**src/rtl/mem_stage_pkg.sv**
```systemverilog
// rtl/mem_stage_pkg.sv - shared types and constants for the MEM stage SRAM controller
package mem_stage_pkg;

    localparam int SRAM_DW    = 16;
    localparam int SRAM_AW    = 18;
    localparam int WORD_IDX_W = 17;

    typedef enum logic [1:0] {
        ST_IDLE,
        ST_LO,
        ST_HI,
        ST_DONE
    } state_t;

    // Phase counter width: enough to hold SRAM_WAIT, never narrower than one bit.
    function automatic int cnt_width(input int wait_cycles);
        return (wait_cycles < 1) ? 1 : $clog2(wait_cycles + 1);
    endfunction

endpackage

```
**src/rtl/mem_wb_reg.sv**
```systemverilog
// rtl/mem_wb_reg.sv - MEM/WB pipeline register with bubble insertion while the stage stalls
//
// Ports:
//   clk, rst          clock, synchronous active-high reset
//   ready             1: load a new instruction, 0: load a bubble (enables cleared, data held)
//   wb_en_in, mem_r_en_in, alu_res_in, dest_in   fields from the EXE/MEM register
//   load_rd           current op is a true read; only then is mem_data updated
//   load_data         assembled {hi,lo} half-words from the SRAM
//   wb_en, mem_r_en, alu_res, mem_data, dest      registered MEM/WB outputs
module mem_wb_reg (
    input  logic        clk,
    input  logic        rst,
    input  logic        ready,
    input  logic        wb_en_in,
    input  logic        mem_r_en_in,
    input  logic        load_rd,
    input  logic [31:0] alu_res_in,
    input  logic [3:0]  dest_in,
    input  logic [31:0] load_data,
    output logic        wb_en,
    output logic        mem_r_en,
    output logic [31:0] alu_res,
    output logic [31:0] mem_data,
    output logic [3:0]  dest
);

    always_ff @(posedge clk) begin
        if (rst) begin
            wb_en    <= 1'b0;
            mem_r_en <= 1'b0;
            alu_res  <= '0;
            mem_data <= '0;
            dest     <= '0;
        end else if (ready) begin
            wb_en    <= wb_en_in;
            mem_r_en <= mem_r_en_in;
            alu_res  <= alu_res_in;
            dest     <= dest_in;
            if (load_rd) begin
                mem_data <= load_data;
            end
        end else begin
            // Stall: emit a bubble so write-back does nothing; payload fields hold.
            wb_en    <= 1'b0;
            mem_r_en <= 1'b0;
        end
    end

endmodule

```
**src/rtl/mem_stage_sram_ctrl.sv**
```systemverilog
// rtl/mem_stage_sram_ctrl.sv - ARM MEM stage doing 32-bit loads/stores as two 16-bit SRAM transfers
//
// Ports:
//   clk, rst                      clock, synchronous active-high reset
//   wb_en_in, mem_r_en_in, mem_w_en_in, alu_res_in, val_rm_in, dest_in   EXE/MEM register outputs
//   ready                         1 when a new instruction can be accepted (upstream freezes on 0)
//   wb_en, mem_r_en, alu_res, mem_data, dest                             MEM/WB register outputs
//   sram_addr, sram_dq_out, sram_dq_oe, sram_dq_in, sram_we_n           16-bit SRAM port
module mem_stage_sram_ctrl
    import mem_stage_pkg::*;
#(
    parameter int ADDR_BASE = 1024,
    parameter int SRAM_WAIT = 1
) (
    input  logic               clk,
    input  logic               rst,
    input  logic               wb_en_in,
    input  logic               mem_r_en_in,
    input  logic               mem_w_en_in,
    input  logic [31:0]        alu_res_in,
    input  logic [31:0]        val_rm_in,
    input  logic [3:0]         dest_in,
    output logic               ready,
    output logic               wb_en,
    output logic               mem_r_en,
    output logic [31:0]        alu_res,
    output logic [31:0]        mem_data,
    output logic [3:0]         dest,
    output logic [SRAM_AW-1:0] sram_addr,
    output logic [SRAM_DW-1:0] sram_dq_out,
    output logic               sram_dq_oe,
    input  logic [SRAM_DW-1:0] sram_dq_in,
    output logic               sram_we_n
);

    localparam int            CW       = cnt_width(SRAM_WAIT);
    localparam logic [CW-1:0] CNT_LAST = CW'(SRAM_WAIT);

    state_t                state_q, state_d;
    logic [CW-1:0]         cnt_q, cnt_d;
    logic [SRAM_DW-1:0]    lo_q, hi_q;
    logic [WORD_IDX_W-1:0] word_idx;
    logic                  mem_req;
    logic                  is_rd;
    logic                  phase_last;
    logic                  in_xfer;

    assign mem_req    = mem_r_en_in | mem_w_en_in;
    // A simultaneous read+write request is treated as a store.
    assign is_rd      = mem_r_en_in & ~mem_w_en_in;
    assign phase_last = (cnt_q == CNT_LAST);
    assign in_xfer    = (state_q == ST_LO) || (state_q == ST_HI);
    assign word_idx   = WORD_IDX_W'((alu_res_in - 32'(ADDR_BASE)) >> 2);

    always_ff @(posedge clk) begin
        if (rst) begin
            state_q <= ST_IDLE;
            cnt_q   <= '0;
        end else begin
            state_q <= state_d;
            cnt_q   <= cnt_d;
        end
    end

    always_comb begin
        state_d = state_q;
        cnt_d   = cnt_q;
        case (state_q)
            ST_IDLE: begin
                cnt_d = '0;
                if (mem_req) begin
                    state_d = ST_LO;
                end
            end
            ST_LO: begin
                if (phase_last) begin
                    state_d = ST_HI;
                    cnt_d   = '0;
                end else begin
                    cnt_d = cnt_q + CW'(1);
                end
            end
            ST_HI: begin
                if (phase_last) begin
                    state_d = ST_DONE;
                    cnt_d   = '0;
                end else begin
                    cnt_d = cnt_q + CW'(1);
                end
            end
            ST_DONE: begin
                state_d = ST_IDLE;
                cnt_d   = '0;
            end
            default: begin
                state_d = ST_IDLE;
                cnt_d   = '0;
            end
        endcase
    end

    // Read data is sampled on the final wait cycle of each half so the SRAM has settled.
    always_ff @(posedge clk) begin
        if (rst) begin
            lo_q <= '0;
            hi_q <= '0;
        end else if (is_rd && phase_last) begin
            if (state_q == ST_LO) begin
                lo_q <= sram_dq_in;
            end
            if (state_q == ST_HI) begin
                hi_q <= sram_dq_in;
            end
        end
    end

    // SRAM drive is suppressed during reset so an abandoned store cannot write its
    // high half on the reset edge.
    always_comb begin
        sram_addr   = '0;
        sram_dq_out = '0;
        sram_dq_oe  = 1'b0;
        sram_we_n   = 1'b1;
        if (!rst && in_xfer) begin
            sram_addr = {word_idx, (state_q == ST_HI)};
            if (mem_w_en_in) begin
                sram_dq_oe  = 1'b1;
                sram_we_n   = 1'b0;
                sram_dq_out = (state_q == ST_HI) ? val_rm_in[31:16] : val_rm_in[15:0];
            end
        end
    end

    assign ready = rst
                 | ((state_q == ST_IDLE) & ~mem_req)
                 | (state_q == ST_DONE);

    mem_wb_reg u_mem_wb_reg (
        .clk         (clk),
        .rst         (rst),
        .ready       (ready),
        .wb_en_in    (wb_en_in),
        .mem_r_en_in (mem_r_en_in),
        .load_rd     (is_rd),
        .alu_res_in  (alu_res_in),
        .dest_in     (dest_in),
        .load_data   ({hi_q, lo_q}),
        .wb_en       (wb_en),
        .mem_r_en    (mem_r_en),
        .alu_res     (alu_res),
        .mem_data    (mem_data),
        .dest        (dest)
    );

endmodule
```
**config.mk**
```make
export PLATFORM = asap7
export DESIGN_NAME = mem_stage_sram_ctrl
export DESIGN_NICKNAME = d
export VERILOG_FILES = /design/src/rtl/mem_stage_pkg.sv /design/src/rtl/mem_wb_reg.sv /design/src/rtl/mem_stage_sram_ctrl.sv
export SDC_FILE = /design/constraint.sdc
export NUM_CORES = 1
export LEC_CHECK = 0
export ABC_AREA = 1
export ABC_CLOCK_PERIOD_IN_PS = 510
export BUFFER_PORTS_ARGS = -buffer_cell BUFx2_ASAP7_75t_R
export CAP_MARGIN = 5
export CORE_MARGIN = 1
export CORE_UTILIZATION = 49
export CORNER = WC
export CTS_CLUSTER_SIZE = 14
export DETAILED_ROUTE_END_ITERATION = 7
export GPL_ROUTABILITY_DRIVEN = 0
export PLACE_DENSITY = 0.76
export SLEW_MARGIN = 20
export SYNTH_ARGS = -nofsm -noshare
export SYNTH_HDL_FRONTEND = slang
export SYNTH_SLANG_ARGS = --single-unit
```
**constraint.sdc**
```tcl
# times in ps, capacitances in fF
create_clock -name clk -period 510 [get_ports clk]
set_input_delay 25.5 -clock clk [delete_from_list [all_inputs] [get_ports clk]]
set_output_delay 25.5 -clock clk [all_outputs]
set_load 10 [all_outputs]
```
==> metrics.cfg, run 1 <==
[run_status]
run_status=completed

[cts]
numCtsBuffers=9
htree_levels=3
path_clk_slew_ps=50
clock_sinks=105
clk_latency_ps=101
tritoncts=built
cts-root-buf=BUFx4
cts_buffer_depth=2

[final_layout]
layout.nets=1114
nFillCells=941
syn2layout_area_growth_pct=33.8
layout-drive-gt1-share_pct=40.3
multi_input_area_sq_um=50.5
finalNonFillerCells=1130
final-seq-area_sq_um=30.6
antenna_cells=0
fin_util_pct=66.3

[synth]
async_flop_share_pct=0
synthesis.area_sq_um=91.1
yosysSeqAreaShare_pct=33.6
yosysTopAreaCell=DFFHQNx1
synth_seq_cells=105
synth_top_area_share_pct=33.6
ys_warn_count=1
syn_inst=697
syn_area_per_cell_sq_um=0.131
synth_fp_nets=786
ys.flop_type=DFFHQNx1
synthTopCellsByArea=DFFHQNx1, NAND3x1, AOI21x1
yosysMostFrequentCell=AOI21x1
synth_common_cells=AOI21x1, INVx1, DFFHQNx1
synth_cell_types=20

[route]
dr_wl_m3_mm=1.02
wl_m2_um=682
drt_iter0_markers=144
drc=0
wl_per_cell_um=1.82
dr_wl_m4_um=220
drt_first_pass_iters=4
ant_nets=0
vias_per_cell=6.48
vias=7317
wl_mm=2.05

[timing]
fin_worst_skew_ps=8.08
relSlewSlack_pct=25.1
tightestPinTransition_ps=240
fin_crit_ps=494
timing.fmax_ghz=2.03
rsz0062_at_grt=yes
slew_violations=0
setup_viol=0
hold_viol=0
period_share_pct=96.8

[worst_setup_path]
path_cells=INVx3, NAND2x1, NAND2x2, NOR2x2, NAND2x2, BUFx6f, NOR2x1, BUFx4f
cp_slowest_cell=DFFHQNx1
worstSetupPathType=reg2out
worstPathMaxFanout=7
cp.arrival_ps=468
cp_common_cell=NAND2x2
cp.buffers_inverters=3
critPathCaptureType=primary output
worst_path_dominant_cell_family=simple AND/OR/NAND/NOR gates
critPathLaunchType=register
cp.required_ps=485
cp_slowest_stage_delay_ps=113

[power]
p_per_area_nw_per_um2=5380
p_comb_share_pct=49.1
p_leak_nw=1460
ir_worst_vdd_uv=2160
p_sw_mw=0.301
seqPwrFrac_pct=32.6
netSwitchingFraction_pct=45.9
p_clk_share_pct=18.4
internal_power_mw=0.353

[placed_design]
dpl.cell_count=952
place_hpwl_mm=1.36
io_buffers=195

[global_route]
grt_pass1_wl_mm=3.29
grt.overflow.total=0
grt_pass1_vias=6987
grt_max_degree=72
track_usage_pct=10.2

[floorplanning]
io_pins=196
rows=50
chipWidth_um=15.6
die_h_um=15.6
start_util_pct=49.6
die_area_sq_um=244
coreArea_sq_um=184

[job]
cap_violations=0

[worst_hold_path]
hold_path_class=in2reg

worst paths after layout:
kind                                   from                         to  slack [ps]  depth (start not counted)
setup reg to reg                 state_q[1]    u_mem_wb_reg.alu_res[8]          57                          8
hold reg to reg   u_mem_wb_reg.mem_data[23]  u_mem_wb_reg.mem_data[23]          92                          3
setup / recovery                 state_q[1]             sram_dq_out[7]          16                          8
hold / removal               alu_res_in[16]   u_mem_wb_reg.alu_res[16]           9                          5
logic make-up after synthesis:
logic type / synth area share [%]
compound gates: 29.9
flops: 33.6
buf+inv: 10.9
simple gates: 25.6
layout by cell type (no fill, tap or decap), types with 2 or more instances in the layout:
cell type / n
BUFx16f: 2
BUFx4: 9
NOR2x2: 3
CKINVDCx6p67: 2
AND3x1: 27
BUFx2: 330
BUFx6f: 18
INVx3: 2
INVx1: 115
NAND2x2: 2
OAI21x1: 104
NAND2x1: 12
AND2x2: 5
NAND3x1: 100
OA21x2: 6
BUFx3: 18
BUFx5: 3
BUFx4f: 5
NOR2x1: 30
DFFHQNx1: 105
INVx5: 2
AOI21x1: 122
INVx2: 4
worst reg2reg max path, stage delays in order, from the launching register on:
cell	delay, ps
DFFHQNx1	113
INVx3	22
NAND2x1	26
NAND2x2	31
BUFx6f	116
OAI21x1	43
BUFx2	41
AOI21x1	17
BUFx2	31
routing by layer:
metal / share of wire [%] / vias to the layer above / GRT usage [%]
M1: - / 2932 / -
M2: 33 / 3832 / 21.1
M3: 50 / 409 / 20.3
M4: 11 / 142 / 4.40
M5: 6.3 / 2 / 4.17
M6: 0 / 0 / 0
M7: 0 / - / 0
metrics by stage:
step                      total power, mW  area (sq um)  hold slack (ps)  setup WS, ps  TNS (ps)
after floorplan                     0.461          91.1             29.4          38.8         0
after global placement              0.506           106             48.9          58.3         0
after detailed placement            0.506           106             49.4          57.0         0
after CTS                           0.644           120            0.746         0.831         0
after global routing                0.676           122             3.15         -8.07     -91.9
final                               0.656           122             8.57          16.3         0
layout make-up:
type	instances	area share, %
repair buffers	376	24.5
clock buffers	10	1.11
multi-input cells	413	41.5
flip-flops and latches	105	25.1
well taps	100	2.39
inverters	120	4.38
clock inverters	6	1.06
sequential cells by signal, indices dropped and copies added (netlist names):
name and flops:
u_mem_wb_reg.mem_data 32, u_mem_wb_reg.wb_en 1, u_mem_wb_reg.alu_res 32, u_mem_wb_reg.mem_r_en 1, state_q 2, cnt_q 1, hi_q 16, lo_q 16
u_mem_wb_reg.dest 4
repair_timing:
item,4_1_cts,5_1_grt
gates cloned,0,1
setup buffers,5,4
pin swaps,1,3
gates resized for setup,0,58
hold buffers,149,1
endpoints found under the hold margin,71,1
endpoints found under the setup margin,23,32
power groups by stage:
stage | Combinational [mW] | Clock [mW] | Sequential [mW]
floorplan | 0.239 | 0 | 0.222
global placement | 0.282 | 0 | 0.223
detailed placement | 0.283 | 0 | 0.224
CTS | 0.309 | 0.122 | 0.214
global route | 0.334 | 0.127 | 0.214
finish | 0.322 | 0.120 | 0.214
(Power assumes the default switching activity.)
==> inputs of run 2 (changes only) <==
--- a/config.mk
+++ b/config.mk
@@ -9,12 +9,13 @@
 export ABC_CLOCK_PERIOD_IN_PS = 510
 export BUFFER_PORTS_ARGS = -buffer_cell BUFx2_ASAP7_75t_R
 export CAP_MARGIN = 5
-export CORE_MARGIN = 1
+export CORE_MARGIN = 3
 export CORE_UTILIZATION = 49
 export CORNER = WC
 export CTS_CLUSTER_SIZE = 14
 export DETAILED_ROUTE_END_ITERATION = 7
 export GPL_ROUTABILITY_DRIVEN = 0
+export HOLD_SLACK_MARGIN = 2.0
 export PLACE_DENSITY = 0.76
 export SLEW_MARGIN = 20
 export SYNTH_ARGS = -nofsm -noshare
==> metrics.cfg, run 2 (synthesis results as in run 1) <==
[cts]
htree_levels=3
numCtsBuffers=9
clock_sinks=105
tritoncts=built
clk_latency_ps=99
path_clk_slew_ps=47
cts_buffer_depth=2
cts-root-buf=BUFx4

[power]
p_per_area_nw_per_um2=5480
internal_power_mw=0.367
ir_worst_vdd_uv=2160
p_comb_share_pct=48.4
p_leak_nw=1450
seqPwrFrac_pct=32.1
total_power_mw=0.667
netSwitchingFraction_pct=44.7
p_sw_mw=0.298
p_clk_share_pct=19.6

[worst_setup_path]
cp.arrival_ps=469
critPathLaunchType=register
cp.required_ps=485
worstSetupPathType=reg2out
worstPathMaxFanout=11
critPathCaptureType=primary output

[route]
wl_mm=2.47
drc=0
drt_iter0_markers=116
wl_per_cell_um=2.20
drt_first_pass_iters=6
vias_per_cell=6.50
vias=7320
ant_nets=0

[final_layout]
antenna_cells=0
final_cell_area_sq_um=122
reg_top3=u_mem_wb_reg.alu_res: 32 flops, u_mem_wb_reg.mem_data: 32 flops
layout-drive-gt1-share_pct=40.2
mostFrequentLayoutCells=BUFx2, AOI21x1, INVx1
layout.nets=1113
layout_commonest_cell=BUFx2
syn2layout_area_growth_pct=33.6

[timing]
fin_worst_skew_ps=7.40
fin_crit_ps=495
setup_viol=0
tightestPinTransition_ps=227
worst_slack_ps=15.3
timing.fmax_ghz=2.02
relSlewSlack_pct=28.9
worst_hold_slack_ps=7.49
slew_violations=0
period_share_pct=97.0
hold_viol=0

[global_route]
grt_pass1_vias=6973
grt.overflow.total=0
track_usage_pct=7.64
grt_max_degree=69
grt_pass1_wl_mm=3.77

[placed_design]
io_buffers=195
place_area_sq_um=106
place_hpwl_mm=1.76
preCtsSetupSlack_ps=56.4

[floorplanning]
die_h_um=19.6
io_pins=196
start_util_pct=50.6
rows=49
die_area_sq_um=385
chipWidth_um=19.6
coreArea_sq_um=180

[job]
cap_violations=0

[run_status]
run_status=completed

[worst_hold_path]
hold_path_class=in2reg

-- run 2: cell types whose count changed in the layout (fill, tap and decap cells not counted), sizes merged --
cell and delta:
INV -1, CKINVDC -2, BUF +2
-- run 2: power by group through the flow --
| stage | registers, mW | logic, mW | clock network (mW) |
|---|---|---|---|
| floorplan | 0.222 | 0.239 | 0 |
| global placement | 0.223 | 0.286 | 0 |
| detailed placement | 0.223 | 0.287 | 0 |
| CTS | 0.214 | 0.313 | 0.132 |
| global route | 0.215 | 0.335 | 0.137 |
| finish | 0.214 | 0.322 | 0.130 |
-- run 2: per-stage QoR --
step | cells | setup TNS [ps] | util (%)
after floorplan | 697 | 0 | -
after global placement | 954 | 0 | 58.7
after detailed placement | 954 | 0 | 58.7
after CTS | 1119 | 0 | 66.5
after global routing | 1127 | -47.3 | 67.6
final | 1127 | 0 | 67.6
-- run 2: repair_timing --
item,4_1_cts,5_1_grt
setup endpoints to repair,23,23
hold buffers,146,1
hold endpoints to repair,71,1
resized for setup,25,9
gates cloned,0,0
setup buffers,3,4
pin swaps,1,0
-- run 2: final timing paths --
kind	to	slack, ps	start	depth (start not counted)
worst min register to register	u_mem_wb_reg.mem_data[11]	92	u_mem_wb_reg.mem_data[11]	3
worst max-delay path	sram_dq_out[14]	15	state_q[0]	8
worst min-delay path	u_mem_wb_reg.alu_res[13]	7	alu_res_in[13]	5
worst max register to register	u_mem_wb_reg.alu_res[19]	40	state_q[1]	8
-- run 2: final cells by class --
type	count	area [sq um]
Inverter	120	5.32
Tap cell	98	2.86
Sequential cell	105	30.6
Clock inverter	3	0.496
Clock buffer	13	1.98
Fill cell	859	58.3
Timing Repair Buffer	375	29.8
Multi-Input combinational cell	413	50.6
-- run 2: critical path: stages, from the launching register on --
cell and delay [ps]:
DFFHQNx1 107, INVx2 38, NAND2x2 24, NAND2x2 25, NOR2x2 33, NAND2x2 31, BUFx6f 40, NOR2x1 23
BUFx4f 44
-- run 2: routing by layer --
layer | up-vias | track usage [%] | wire, um
M2 | 3814 | 13.4 | 756
M6 | 0 | 0 | 0
M5 | 0 | 3.66 | 191
M4 | 134 | 6.33 | 411
M1 | 2930 | - | -
M7 | - | 0 | 0
M3 | 442 | 14.3 | 1120
==> inputs of run 3 (changes only) <==
--- a/config.mk
+++ b/config.mk
@@ -9,6 +9,7 @@
 export ABC_CLOCK_PERIOD_IN_PS = 510
 export BUFFER_PORTS_ARGS = -buffer_cell BUFx2_ASAP7_75t_R
 export CAP_MARGIN = 5
+export CORE_ASPECT_RATIO = 1.75
 export CORE_MARGIN = 3
 export CORE_UTILIZATION = 49
 export CORNER = WC
==> metrics.cfg, run 3 (synthesis results as in run 1) <==
[run_status]
run_status=completed

[final_layout]
antenna_cells=0
fin_util_pct=67.4
layout-drive-gt1-share_pct=40.0
reg_top3=u_mem_wb_reg.alu_res: 32 flops, u_mem_wb_reg.mem_data: 32 flops
finalNonFillerCells=1154
nFillCells=911
layout_commonest_cell=BUFx2
mostFrequentLayoutCells=BUFx2, AOI21x1, INVx1
layout.nets=1108
syn2layout_area_growth_pct=33.1

[worst_setup_path]
cp_common_cell=INVx2
worst-path-stages=7
cp.arrival_ps=471
cp_slowest_stage_delay_ps=101
critPathCaptureType=primary output
rrSetupSlack_ps=56
cp.buffers_inverters=4
timing.rr.end=u_mem_wb_reg.dest[0]
worst_path_dominant_cell_family=buffers and inverters
r2r_start=state_q[0]
path_cells=BUFx3, NAND2x1, INVx2, NOR2x2, INVx2, AOI21x1, BUFx2
cp.required_ps=485
worstSetupPathType=reg2out
reg2reg_depth=8
critPathLaunchType=register
worstPathMaxFanout=7
cp_slowest_cell=DFFHQNx1

[route]
ant_nets=0
dr_wl_m3_mm=1.18
drt_iter0_markers=101
wl_m2_um=749
drc=0
wl_per_cell_um=2.18
dr_wl_m4_um=370
wl_mm=2.51
drt_first_pass_iters=4
vias_per_cell=6.33
vias=7307

[power]
total_power_mw=0.658
ir_worst_vdd_uv=2100
p_leak_nw=1420
p_per_area_nw_per_um2=5420

[cts]
numCtsBuffers=9
htree_levels=3
clk_latency_ps=98
path_clk_slew_ps=48
cts_buffer_depth=2
cts-root-buf=BUFx4
clock_sinks=105
tritoncts=built

[worst_hold_path]
hold_path_depth=5
hold_end=u_mem_wb_reg.alu_res[12]
hp-start=alu_res_in[12]
hold_path_class=in2reg

[floorplanning]
chipWidth_um=16.3
coreArea_sq_um=180
io_pins=196
die_h_um=24.0
start_util_pct=50.6
die_area_sq_um=392
rows=65

[placed_design]
preCtsSetupSlack_ps=61.0
dpl.cell_count=986
io_buffers=195
place_hpwl_mm=1.84

[global_route]
grt_pass1_vias=7054
grt_max_degree=69
grt.overflow.total=0
grt_pass1_wl_mm=3.82
track_usage_pct=7.56

[job]
cap_violations=0

[timing]
relSlewSlack_pct=23.9
slew_violations=0
timing.fmax_ghz=2.01
setup_viol=0
hold_viol=0
rsz0062_at_grt=yes
worst_slack_ps=13.5
period_share_pct=97.3
finalSetupTns_ps=0
tightestPinTransition_ps=243
fin_crit_ps=496
fin_worst_skew_ps=7.86

==> run 3: area by class of cell <==
class                      instances  area [sq um]  share of cell area [%]
tap                              130          3.79                    3.13
sequential                       105          30.6                    25.2
clock buffer                      13          1.75                    1.44
inverter                         120          5.34                    4.40
timing repair buffer             370          28.7                    23.6
multi-input combinational        413          50.6                    41.7
clock inverter                     3         0.525                   0.433
==> run 3: per-stage QoR <==
stage | cell area (sq um) | hold WS, ps
after floorplan | 91.1 | 29.4
after global placement | 107 | 58.2
after detailed placement | 107 | 58.3
after CTS | 119 | 2.03
after global routing | 121 | 2.17
final | 121 | 5.40
==> run 3: worst max-delay path by stage <==
stage                           from              end  slack (ps)
after CTS                 state_q[0]            ready           1
final                     state_q[0]    sram_addr[16]          14
after floorplan           state_q[1]  sram_dq_out[10]          39
after detailed placement  state_q[0]  sram_dq_out[14]          61
after global routing      state_q[0]  sram_dq_out[14]          -4
after global placement    state_q[0]  sram_dq_out[13]          68
==> run 3: metal layers <==
metal / global-route usage (%) / vias up
M1: - / 2920
M2: 13.4 / 3824
M3: 14.6 / 430
M4: 5.14 / 131
M5: 3.99 / 2
M6: 0 / 0
M7: 0 / -
==> run 3: worst reg2reg max path: stages (launching register included) <==
cell and delay, ps:
DFFHQNx1 100, BUFx3 40, NAND2x1 19, BUFx2 59, NOR2x1 24, BUFx5 73, OAI21x1 52, BUFx2 39
AOI21x1 20
==> run 3: report_power, final <==
group	total [mW]	leakage (nW)	internal, mW	switching, mW
clock network	0.121	37.3	0.0544	0.0667
logic	0.323	1100	0.0959	0.226
registers	0.214	274	0.209	0.00500
==> run 3: timing repair <==
item                       4_1_cts  5_1_grt
hold endpoints to repair        77        5
hold buffers                   134        5
gates resized for setup          0       21
pin swaps                        1        2
setup buffers                    6        5
setup endpoints to repair       23       24
